===== src/rtl/or_16_bist.sv =====
// Built-in self-test driver/checker for a 16-bit OR datapath: applies a fixed
// and LFSR vector set, compares each result against a|b, and reports pass/err_count.
// Optional first-failure capture is enabled by defining OR16_BIST_FIRST_FAIL_EN.
module or_16_bist #(
    parameter int          NUM_VECTORS = 64,
    parameter logic [15:0] SEED        = 16'hACE1
) (
    input  logic        clk,
    input  logic        reset_n,
    input  logic        start,
    output logic [15:0] dut_a,
    output logic [15:0] dut_b,
    input  logic [15:0] dut_out,
    output logic        busy,
    output logic        done,
    output logic        pass,
    output logic [7:0]  err_count
`ifdef OR16_BIST_FIRST_FAIL_EN
    ,
    output logic [9:0]  fail_index,
    output logic [15:0] fail_expect
`endif
);

    // state   | meaning
    // S_IDLE  | waiting for start after reset
    // S_APPLY | register operands for vec_idx onto dut_a/dut_b
    // S_CHECK | operands settled for a full cycle; compare dut_out
    // S_DONE  | run finished; results frozen until next start
    typedef enum logic [1:0] {
        S_IDLE,
        S_APPLY,
        S_CHECK,
        S_DONE
    } state_t;

    localparam logic [9:0] LAST_IDX  = 10'(NUM_VECTORS - 1);
    localparam logic [9:0] FIXED_CNT = 10'd6;

    state_t      state;
    state_t      state_nxt;
    logic        accept;
    logic [9:0]  vec_idx;
    logic [15:0] lfsr;
    logic [15:0] vec_a;
    logic [15:0] vec_b;
    logic [15:0] expected;
    logic        mismatch;
    logic [7:0]  err_nxt;

    function automatic logic [15:0] lfsr_step(input logic [15:0] v);
        return {1'b0, v[15:1]} ^ (v[0] ? 16'hB400 : 16'h0000);
    endfunction

    always_ff @(posedge clk or negedge reset_n) begin
        if (!reset_n) state <= S_IDLE;
        else          state <= state_nxt;
    end

    always_comb begin
        state_nxt = state;
        accept    = 1'b0;
        busy      = 1'b0;
        done      = 1'b0;
        case (state)
            S_IDLE: begin
                if (start) begin
                    accept    = 1'b1;
                    state_nxt = S_APPLY;
                end
            end
            S_APPLY: begin
                busy      = 1'b1;
                state_nxt = S_CHECK;
            end
            S_CHECK: begin
                busy      = 1'b1;
                state_nxt = (vec_idx < LAST_IDX) ? S_APPLY : S_DONE;
            end
            S_DONE: begin
                done = 1'b1;
                if (start) begin
                    accept    = 1'b1;
                    state_nxt = S_APPLY;
                end
            end
            default: state_nxt = S_IDLE;
        endcase
    end

    // Directed corner vectors first, then pseudo-random pairs from the LFSR.
    always_comb begin
        vec_a = lfsr;
        vec_b = lfsr_step(lfsr);
        case (vec_idx)
            10'd0: begin vec_a = 16'h0000; vec_b = 16'h0000; end
            10'd1: begin vec_a = 16'h0000; vec_b = 16'hFFFF; end
            10'd2: begin vec_a = 16'hFFFF; vec_b = 16'hFFFF; end
            10'd3: begin vec_a = 16'hAAAA; vec_b = 16'h5555; end
            10'd4: begin vec_a = 16'h3CC3; vec_b = 16'h0FF0; end
            10'd5: begin vec_a = 16'h1234; vec_b = 16'h9876; end
            default: ;
        endcase
    end

    always_comb begin
        expected = dut_a | dut_b;
        mismatch = (state == S_CHECK) && (dut_out != expected);
        err_nxt  = err_count;
        if (mismatch && (err_count != 8'hFF)) err_nxt = err_count + 8'd1;
    end

    always_ff @(posedge clk or negedge reset_n) begin
        if (!reset_n) begin
            dut_a     <= 16'h0000;
            dut_b     <= 16'h0000;
            pass      <= 1'b0;
            err_count <= 8'h00;
            vec_idx   <= 10'd0;
            lfsr      <= SEED;
        end else if (accept) begin
            pass      <= 1'b0;
            err_count <= 8'h00;
            vec_idx   <= 10'd0;
            lfsr      <= SEED;
        end else if (state == S_APPLY) begin
            dut_a <= vec_a;
            dut_b <= vec_b;
            if (vec_idx >= FIXED_CNT) lfsr <= lfsr_step(lfsr_step(lfsr));
        end else if (state == S_CHECK) begin
            err_count <= err_nxt;
            vec_idx   <= vec_idx + 10'd1;
            if (state_nxt == S_DONE) pass <= (err_nxt == 8'h00);
        end
    end

`ifdef OR16_BIST_FIRST_FAIL_EN
    logic fail_seen;

    always_ff @(posedge clk or negedge reset_n) begin
        if (!reset_n) begin
            fail_seen   <= 1'b0;
            fail_index  <= 10'd0;
            fail_expect <= 16'h0000;
        end else if (accept) begin
            fail_seen   <= 1'b0;
            fail_index  <= 10'd0;
            fail_expect <= 16'h0000;
        end else if (mismatch && !fail_seen) begin
            fail_seen   <= 1'b1;
            fail_index  <= vec_idx;
            fail_expect <= expected;
        end
    end
`endif

endmodule

===== config.mk =====
export PLATFORM = asap7
export DESIGN_NAME = or_16_bist
export DESIGN_NICKNAME = d
export VERILOG_FILES = /design/src/rtl/or_16_bist.sv
export SDC_FILE = /design/constraint.sdc
export NUM_CORES = 1
export LEC_CHECK = 0
export ABC_AREA = 1
export BUFFER_PORTS_ARGS = -buffer_cell BUFx2_ASAP7_75t_R
export CAP_MARGIN = 20
export CORE_MARGIN = 1
export CORE_UTILIZATION = 50
export CORNER = BC
export DETAILED_ROUTE_END_ITERATION = 12
export PLACE_DENSITY = 0.72
export SLEW_MARGIN = 0
export SYNTH_ARGS = -nofsm -noshare
export SYNTH_HDL_FRONTEND = slang
export SYNTH_SLANG_ARGS = --single-unit

===== constraint.sdc =====
# times in ps, capacitances in fF
create_clock -name clk -period 600 [get_ports clk]
set_input_delay 0 -clock clk [delete_from_list [all_inputs] [get_ports clk]]
set_output_delay 0 -clock clk [all_outputs]
set_load 2 [all_outputs]

==> results of run 1 <==
[cell usage in the layout, fill, tap and decap left out]
master,synthesis,routed
DFFASRHQNx1,69,69
XOR2x2,22,22
AOI22x1,25,25
NAND2x1,63,63
AND4x2,1,1
OR4x1,4,4
NOR2x1,45,45
NOR2x2,1,1
AO32x1,12,12
OA21x2,4,4
AO32x2,2,2
AND2x4,2,2
TIEHIx1,1,69
AO221x1,7,7
AOI21x1,4,4
BUFx2,7,72
NAND3x1,2,2
AND2x2,9,9
BUFx3,1,2
NOR3x1,2,2
BUFx8,0,4
BUFx4,0,9
INVx2,2,2
OR2x2,2,2
INVx3,2,2
AND4x1,1,1
OAI21x1,15,15
AO21x1,18,18
OR3x2,1,1
AND5x1,1,1
INVx1,92,92
AND3x1,10,10
NAND2x2,2,2
XNOR2x2,13,13
[critical path, stage by stage, from the launching register on]
cell and delay [ps]:
DFFASRHQNx1 50, INVx1 17, NOR2x1 58, NOR2x1 26, AND2x2 35, INVx1 30, AND2x4 28, AO32x2 24
[final timing paths]
check / from / end / slack [ps] / depth (start not counted)
max: state[1]$_DFF_PN0_ / lfsr[9]$_DFFE_PN0P_ / 313 / 7
max in group asynchronous: reset_n / lfsr[11]$_DFFE_PN1P_ / 538 / 5
min reg2reg: lfsr[2]$_DFFE_PN0P_ / lfsr[0]$_DFFE_PN1P_ / 40 / 1
min in group clk: start / state[1]$_DFF_PN0_ / 8 / 6
min: reset_n / lfsr[9]$_DFFE_PN0P_ / 6 / 5
max reg2reg: state[1]$_DFF_PN0_ / lfsr[9]$_DFFE_PN0P_ / 313 / 7
[metrics by stage]
stage / hold slack [ps] / area [µm²] / total power [mW]
after floorplan: -25.8 / 64.3 / 0.149
after global placement: 11.1 / 70.1 / 0.158
after detailed placement: 11.4 / 70.1 / 0.158
after CTS: 7.29 / 72.5 / 0.286
after global routing: 6.90 / 72.5 / 0.292
final: 6.36 / 72.5 / 0.285
[per-layer routing]
layer  wire length [µm]  global-route usage [%]  vias up
M6                    0                       0        0
M7                    0                       0        -
M2                  451                    21.3     2338
M3                  588                    17.5      265
M4                  108                    2.21       61
M5                   53                    3.47        0
M1                    -                       -     1623
[logic make-up after synthesis]
group / share of synthesized area, %
AO/OA/AOI/OAI: 17.2
flip-flops: 42.7
other: 0.0714
buffers and inverters: 8.87
AND/OR/NAND/NOR: 22.0
XOR/XNOR: 9.16
[synth_stat cells, types with 4 or more instances]
library cell and instances:
XOR2x2 22, OAI21x1 15, XNOR2x2 13, AO221x1 7, OR4x1 4, AND3x1 10, AOI21x1 4, NOR2x1 45
AO21x1 18, AO32x1 12, INVx1 92, AND2x2 9, OA21x2 4, AOI22x1 25, NAND2x1 63, DFFASRHQNx1 69
BUFx2 7
[what timing repair did]
action | CTS | global route
hold endpoints to repair | 27 | 0
resized for setup | 0 | 0
hold buffers | 8 | 0
[sequential cells by signal (all words and copies together) (netlist names)]
name and count:
dut_a 16, state 2, err_count 8, dut_b 16
pass 1, vec_idx 10, lfsr 16
[area by class of cell]
type,count,area (µm²),share of cell area [%]
Clock buffer,16,1.84,2.53
Inverter,96,4.29,5.91
Multi-Input combinational cell,268,29.6,40.9
Sequential cell,69,26.2,36.1
Tap cell,80,2.33,3.22
Tie cell,69,3.02,4.16
Timing Repair Buffer,71,5.21,7.18
[power by group]
part           switching [mW]  internal, mW  leakage [nW]
Combinational          0.0148        0.0105          33.2
Clock                  0.0575        0.0717          1.42
Sequential           0.000726         0.130          8.27
Total                  0.0730         0.212          42.9
==> flow_summary_export.csv, run 1 <==
group,metric,value,unit
outcome,status,"complete, no violations",
cells_and_area,final_layout_size_suffix_gt1_share,25.5,%
timing,layout_min_cycle_time,287,ps
synth,netlist_instances,445,
place,dp_slack,313,ps
timing,period_share,47.9,%
cells_and_area,num_antenna_cells,0,
flow_run,maxCapViolCount,0,
floorplan,coreArea,119,µm²
timing,slew_viol_final,0,
cts,numCtsBuffers,9,
global_route,grt_first_pass_wirelength,1930,µm
global_route,grt_pass1_vias,3950,
critical_path,cp_max_fo,24,
cells_and_area,fillCellCount,646,
cts,clk_path_buf_depth,2,
synth,synth_area_per_cell,0.138,µm²
synth,synthFlopType,"DFFASRHQNx1",
cts,clock_latency,48,ps
routing,finalWirelength,1200,µm
timing,worst_clock_skew,3.49,ps
cells_and_area,area_delta_synth_final,18.3,%
routing,drc,0,
place,gp_congestion,0.587,
critical_path,required,633,ps
global_route,overflow,0,
critical_path,start_kind,"flop",
cts,clock_sinks,69,
cells_and_area,postLayoutCoreUtil,60.9,%
timing,tightest_slew,135,ps
cts,root_buffer,"BUFx4",
timing,setup_ws,313,ps
place,port_buffers,61,
synth,postSynth.asyncResetShare,100,%
routing,drt_pre_antenna_iters,4,
power_and_ir_drop,p_per_area,3930,mW/mm²
routing,drt_iter0_markers,89,
timing,setup_violations,0,
synth,synth_top_area_share,42.7,%
cells_and_area,fin_cells,669,
cts,h-tree-depth,3,
timing,hold_viol,0,
synth,yosys.area.top_type,"DFFASRHQNx1",
power_and_ir_drop,vdd_drop_max,2010,µV
synth,yosys_warnings,1,
floorplan,dieHeight,13.1,µm
min_path,hold_path_class,"in -> async",
critical_path,crit_type,"reg -> reg",
cts,tritoncts,"done",
synth,synthTopCellsByArea,"DFFASRHQNx1, NAND2x1, INVx1",
critical_path,crit_arrival,321,ps
timing,finalSetupTns,0,ps
global_route,grt_usage,9.03,%
critical_path,endpoint_kind,"flop",
floorplan,io_pins,62,
synth,syn_area,61.3,µm²
floorplan,die_w,13.1,µm
place,hpwl,959,µm
cts,cts_setup_buffers,0,
synth,ys_ff_latch,69,
power_and_ir_drop,p_leak,42.9,nW
synth,synth.distinct_cells,34,
routing,vias,4287,
synth,seq_area_frac_synth,42.7,%
routing,vias_per_cell,6.41,
floorplan,rows,40,
cts,clk_pin_slew_worst_paths,15,ps
floorplan,initial_core_util,51.5,%
routing,wl_per_cell,1.80,µm
place,dp.cells,645,
cells_and_area,final_nets,603,
timing,rsz0062_at_grt,"no",
global_route,grt_max_degree,51,
floorplan,dieArea,171,µm²
timing,clock.fmax,3.48,GHz
routing,antenna_left,0,
timing,relSlewSlack,57.9,%
Power figures use the tool's default switching activity.
==> run 2: changes to the inputs <==
--- a/config.mk
+++ b/config.mk
@@ -12,7 +12,7 @@
 export CORE_UTILIZATION = 50
 export CORNER = BC
 export DETAILED_ROUTE_END_ITERATION = 12
-export PLACE_DENSITY = 0.72
+export PLACE_DENSITY = 0.75
 export SLEW_MARGIN = 0
 export SYNTH_ARGS = -nofsm -noshare
 export SYNTH_HDL_FRONTEND = slang
==> constraint.sdc (replaced) <==
# times in ps, capacitances in fF
create_clock -name clk -period 260 [get_ports clk]
set_input_delay 0 -clock clk [delete_from_list [all_inputs] [get_ports clk]]
set_output_delay 0 -clock clk [all_outputs]
set_load 2 [all_outputs]
==> run 2 against run 1 <==
Cell area grew 0.70%. Routed wire length grew 1.8%. Clock skew shrank 0.98 ps. First-iteration DRC count grew 46%. Worst hold slack lost 1.2 ps. Clock power grew 110%. Sequential power grew 130%. Flip-flop and latch count is the same. Cell count grew 1.0%. Global-route usage grew 0.20 points. Highest routed layer unchanged.
==> flow_summary_export.csv, run 2 (synthesis gave the netlist of run 1 again) <==
group,metric,value,unit
outcome,status,"complete, no violations",
floorplan,io_pins,62,
timing,worst_clock_skew,2.51,ps
power_and_ir_drop,p_sw_share,27.0,%
timing,hold_viol,0,
routing,finalWirelength,1220,µm
cts,numCtsBuffers,9,
cells_and_area,num_antenna_cells,0,
place,hpwl,970,µm
critical_path,crit_arrival,288,ps
cells_and_area,final_cell_mix,"INVx1, BUFx2, DFFASRHQNx1, TIEHIx1, NAND2x1",
cells_and_area,reg_top3,"dut_a: 16 flops, dut_b: 16 flops, lfsr: 16 flops",
timing,tightest_slew,183,ps
critical_path,max_stage_delay,51,ps
global_route,grt_pass1_vias,4119,
timing,setup_ws,13.9,ps
routing,drc,0,
routing,drt_pre_antenna_iters,4,
routing,antenna_left,0,
global_route,grt_usage,9.23,%
power_and_ir_drop,p_sw,169,µW
timing,clock.fmax,4.06,GHz
cts,root_buffer,"BUFx4",
power_and_ir_drop,pwr-share-seq,48.1,%
critical_path,crit_type,"reg -> reg",
global_route,grt_first_pass_wirelength,1970,µm
critical_path,cp_max_fo,16,
global_route,overflow,0,
critical_path,cpMaxStageDelayCell,"DFFASRHQNx1",
cells_and_area,final_common_cell,"INVx1",
routing,vias,4304,
min_path,hold_path_class,"in -> async",
place,gp_congestion,0.603,
power_and_ir_drop,power,626,µW
cells_and_area,area_delta_synth_final,19.1,%
cts,ctsHoldBuffers,5,
floorplan,die_w,13.1,µm
cts,cts_setup_buffers,0,
floorplan,dieHeight,13.1,µm
cts,tritoncts,"done",
global_route,grt_max_degree,50,
floorplan,rows,40,
power_and_ir_drop,p_per_area,8570,mW/mm²
cts,ctsResizeCount,0,
power_and_ir_drop,pwr-share-clk,42.6,%
place,dp_slack,15.7,ps
cts,h-tree-depth,3,
critical_path,required,302,ps
routing,vias_per_cell,6.37,
flow_run,maxCapViolCount,0,
critical_path,endpoint_kind,"flop",
place,port_buffers,61,
cts,clock_latency,46,ps
timing,layout_min_cycle_time,246,ps
timing,finalSetupTns,0,ps
floorplan,initial_core_util,51.5,%
cells_and_area,final_nets,611,
cts,clk_path_buf_depth,2,
cts,clock_sinks,69,
power_and_ir_drop,pwr-share-comb,9.3,%
power_and_ir_drop,p_leak,44.0,nW
timing,period_share,94.6,%
cts,clk_pin_slew_worst_paths,15,ps
power_and_ir_drop,p_int,457,µW
critical_path,path_cells,"AND3x1 > AND2x2 > INVx2 > OR3x2 > NAND2x2 > NOR2x2 > NAND2x2 > INVx3 > AO21x1 > AO21x1",
cells_and_area,final_layout_size_suffix_gt1_share,26.3,%
timing,relSlewSlack,42.9,%
timing,slew_viol_final,0,
timing,rsz0062_at_grt,"no",
floorplan,dieArea,171,µm²
routing,drt_iter0_markers,130,
floorplan,coreArea,119,µm²
cells_and_area,postLayoutCoreUtil,61.3,%
timing,setup_violations,0,
routing,wl_per_cell,1.81,µm
power_and_ir_drop,vdd_drop_max,3550,µV
critical_path,start_kind,"flop",
run 2: changes by cell type in the layout (fill, tap and decap cells not counted), sizes merged:
| cell | change |
|---|---|
| BUF | +6 |
| INV | +1 |
run 2: path summary, 6_finish.rpt:
check	cells past startpoint	end	startpoint	slack, ps
hold / removal	3	lfsr[9]$_DFFE_PN0P_	reset_n	5
setup reg to reg	10	lfsr[10]$_DFFE_PN1P_	vec_idx[9]$_DFFE_PN0P_	14
setup / recovery	10	lfsr[10]$_DFFE_PN1P_	vec_idx[9]$_DFFE_PN0P_	14
min in group clk	6	state[1]$_DFF_PN0_	start	8
max in group asynchronous	4	dut_a[15]$_DFFE_PN0P_	reset_n	173
hold reg to reg	1	lfsr[7]$_DFFE_PN1P_	lfsr[9]$_DFFE_PN0P_	40
run 2: worst max-delay path, delay by kind of cell (launching register included):
family,cells,cell delay (ps)
AND/OR/NAND/NOR,6,116
flip-flops,1,51
AO/OA/AOI/OAI,2,39
buffers and inverters,2,27
run 2: per-layer routing:
metal,routed length (µm),global-route usage [%],vias up
M7,0,0,-
M6,0,0,0
M5,45,3.49,0
M4,117,1.62,53
M3,626,18.8,264
M2,433,21.3,2349
M1,-,-,1638
run 2: power by group through the flow:
stage	sequential, mW	clock, mW	combinational [mW]
floorplan	0.308	0	0.0358
global placement	0.309	0	0.0558
detailed placement	0.309	0	0.0563
CTS	0.301	0.269	0.0577
global route	0.301	0.281	0.0617
finish	0.301	0.266	0.0582
run 2: cell type report:
class                      instances  area [µm²]
multi-input combinational        268        29.6
clock buffer                      14        1.49
timing repair buffer              79        5.99
sequential                        69        26.2
fill                             648        46.0
tie                               69        3.02
tap                               80        2.33
clock inverter                     1      0.0729
inverter                          96        4.29
run 2: metrics by stage:
step	hold WS (ps)	area, µm²	std cells
floorplan	-25.8	64.3	513
global placement	17.3	71.0	655
detailed placement	17.9	71.0	655
CTS	0.0299	72.9	675
global route	7.58	73.0	676
finish	5.16	73.0	676
==> run 3: changes to the inputs <==
--- a/config.mk
+++ b/config.mk
@@ -8,11 +8,13 @@
 export ABC_AREA = 1
 export BUFFER_PORTS_ARGS = -buffer_cell BUFx2_ASAP7_75t_R
 export CAP_MARGIN = 20
+export CELL_PAD_IN_SITES_DETAIL_PLACEMENT = 0
+export CELL_PAD_IN_SITES_GLOBAL_PLACEMENT = 1
 export CORE_MARGIN = 1
-export CORE_UTILIZATION = 50
+export CORE_UTILIZATION = 42
 export CORNER = BC
 export DETAILED_ROUTE_END_ITERATION = 12
-export PLACE_DENSITY = 0.75
+export PLACE_DENSITY_LB_ADDON = 0.1
 export SLEW_MARGIN = 0
 export SYNTH_ARGS = -nofsm -noshare
 export SYNTH_HDL_FRONTEND = slang
==> run 3 against run 2 <==
Critical endpoint is now pass$_DFFE_PN0P_. Register-to-register slack is essentially flat. Highest routed layer unchanged. Global-route usage decreased by 0.75 points. Sequential share of layout area down 0.62 points. Clock-buffer cell count unchanged. Worst hold slack worse by 0.16 ps. Die area grew 16%. Critical path type unchanged.
==> flow_summary_export.csv, run 3 (synthesis gave the netlist of run 1 again) <==
group,metric,value,unit
timing,tightest_slew,104,ps
cells_and_area,post-route-cell-area,74.3,µm²
place,dp.cells,668,
cells_and_area,num_antenna_cells,0,
routing,drc,0,
cts,tritoncts,"done",
critical_path,worstReg2RegEnd,"pass$_DFFE_PN0P_",
routing,vias,4405,
timing,worst_clock_skew,2.78,ps
floorplan,dieHeight,14.1,µm
routing,vias_per_cell,6.36,
power_and_ir_drop,p_sw,180,µW
min_path,hold_path_class,"in -> async",
power_and_ir_drop,vdd_drop_max,2350,µV
timing,slew_viol_final,0,
outcome,status,"complete, no violations",
cts,clock_latency,47,ps
power_and_ir_drop,p_per_area,9170,mW/mm²
cells_and_area,reg_top3,"dut_a: 16 flops, dut_b: 16 flops, lfsr: 16 flops",
floorplan,coreArea,143,µm²
cells_and_area,final_nets,619,
power_and_ir_drop,pwr-share-seq,44.1,%
floorplan,io_pins,62,
power_and_ir_drop,p_leak,45.1,nW
critical_path,max_stage_delay,46,ps
power_and_ir_drop,p_sw_share,26.4,%
critical_path,r2r-start,"err_count[0]$_DFFE_PN0P_",
cts,ctsResizeCount,0,
timing,clock.fmax,4.09,GHz
critical_path,reg2reg_depth,15,
critical_path,cpMaxStageDelayCell,"DFFASRHQNx1",
routing,wl_per_cell,1.94,µm
cts,clk_path_buf_depth,2,
place,gp_congestion,0.591,
critical_path,crit_arrival,281,ps
cells_and_area,final_layout_size_suffix_gt1_share,27.4,%
routing,drt_pre_antenna_iters,2,
cts,cts_setup_buffers,0,
cells_and_area,final_common_cell,"INVx1",
power_and_ir_drop,p_int,501,µW
critical_path,r2r_setup_slack,15,ps
routing,antenna_left,0,
global_route,grt_first_pass_wirelength,2040,µm
critical_path,endpoint_kind,"flop",
timing,hold_viol,0,
power_and_ir_drop,pwr-share-comb,8.8,%
timing,setup_violations,0,
global_route,grt_max_degree,31,
timing,rsz0062_at_grt,"no",
timing,relSlewSlack,67.4,%
cts,clk_pin_slew_worst_paths,18,ps
critical_path,required,296,ps
cts,numCtsBuffers,9,
cts,h-tree-depth,3,
global_route,grt_pass1_vias,3983,
critical_path,crit_type,"reg -> reg",
floorplan,initial_core_util,42.8,%
critical_path,path_cells,"NOR2x1 > NAND2x1 > NOR2x1 > NAND2x1 > NOR2x1 > AND2x4 > INVx3 > NAND2x1 > INVx1 > NAND2x1 > NAND2x1 > NAND2x1 > NOR2x1 > NAND2x1 > AOI21x1",
floorplan,die_w,14.1,µm
timing,finalSetupTns,0,ps
place,place_area,71.7,µm²
routing,drt_iter0_markers,96,
global_route,grt_usage,8.48,%
power_and_ir_drop,pwr-share-clk,47.0,%
global_route,overflow,0,
place,hpwl,1030,µm
cells_and_area,fin_cells,693,
critical_path,critPathCapture,"pass$_DFFE_PN0P_",
floorplan,rows,44,
cts,root_buffer,"BUFx4",
cells_and_area,area_delta_synth_final,21.2,%
critical_path,start_kind,"flop",
place,port_buffers,61,
critical_path,crit_start,"err_count[0]$_DFFE_PN0P_",
timing,layout_min_cycle_time,245,ps
critical_path,cp_max_fo,4,
power_and_ir_drop,power,681,µW
cells_and_area,final_cell_mix,"INVx1, BUFx2, DFFASRHQNx1, TIEHIx1, NAND2x1",
flow_run,maxCapViolCount,0,
cts,clock_sinks,69,
timing,period_share,94.1,%
floorplan,dieArea,198,µm²
critical_path,cp_common_cell,"NAND2x1",
routing,finalWirelength,1340,µm
==> run 3: cell count changes in the layout (fill, tap and decap cells not counted) <==
cell and delta:
INVx3 +1, BUFx2 +1, BUFx3 +5, BUFx12 +2
==> run 3: how the worst min path moves through the flow <==
stage / endpoint / slack, ps
floorplan: lfsr[0]$_DFFE_PN1P_ / -26
global placement: state[0]$_DFF_PN0_ / 18
detailed placement: state[0]$_DFF_PN0_ / 18
CTS: state[1]$_DFF_PN0_ / 4
global route: state[1]$_DFF_PN0_ / 4
finish: vec_idx[7]$_DFFE_PN0P_ / 5
==> run 3: power groups by stage <==
stage	combinational, mW	sequential, mW	clock, mW
2_1_floorplan	0.0358	0.308	0
3_3_place_gp	0.0567	0.309	0
3_5_place_dp	0.0571	0.309	0
4_1_cts	0.0604	0.301	0.324
5_1_grt	0.0637	0.300	0.338
6_report	0.0602	0.301	0.320
==> run 3: metal layers <==
layer	GRT usage [%]	vias to the layer above	wire length (µm)
M1	-	1655	-
M2	20.5	2437	549
M3	16.1	263	627
M4	2.02	50	119
M5	3.06	0	46
M6	0	0	0
M7	0	-	0
==> run 3: through the flow <==
step                utilization (%)  hold WS (ps)  setup slack [ps]
floorplan                         -         -25.8              17.3
global placement               50.1          18.0              20.1
detailed placement             50.1          17.9              15.5
CTS                            51.9          3.86              14.0
global route                   51.9          3.67              3.79
finish                         51.9          5.00              15.2
==> run 3: critical path: cells and delay by family, from the launching register on <==
kind | cells | cell delay, ps
flops | 1 | 46
simple gates | 12 | 158
compound gates | 1 | 9
buf+inv | 2 | 19
==> run 3: what timing repair did <==
item / in CTS / in global routing
setup endpoints to repair: 0 / 0
hold buffers: 9 / 0
endpoints found under the hold margin: 40 / 0
==> run 3: final cells by class <==
| cell class | instances | area (µm²) |
|---|---|---|
| repair buffers | 87 | 6.65 |
| fillers | 799 | 68.8 |
| tie cells | 69 | 3.02 |
| multi-input cells | 268 | 29.6 |
| inverters | 96 | 4.29 |
| clock buffers | 14 | 1.81 |
| flip-flops and latches | 69 | 26.2 |
| clock inverters | 2 | 0.146 |
| well taps | 88 | 2.57 |
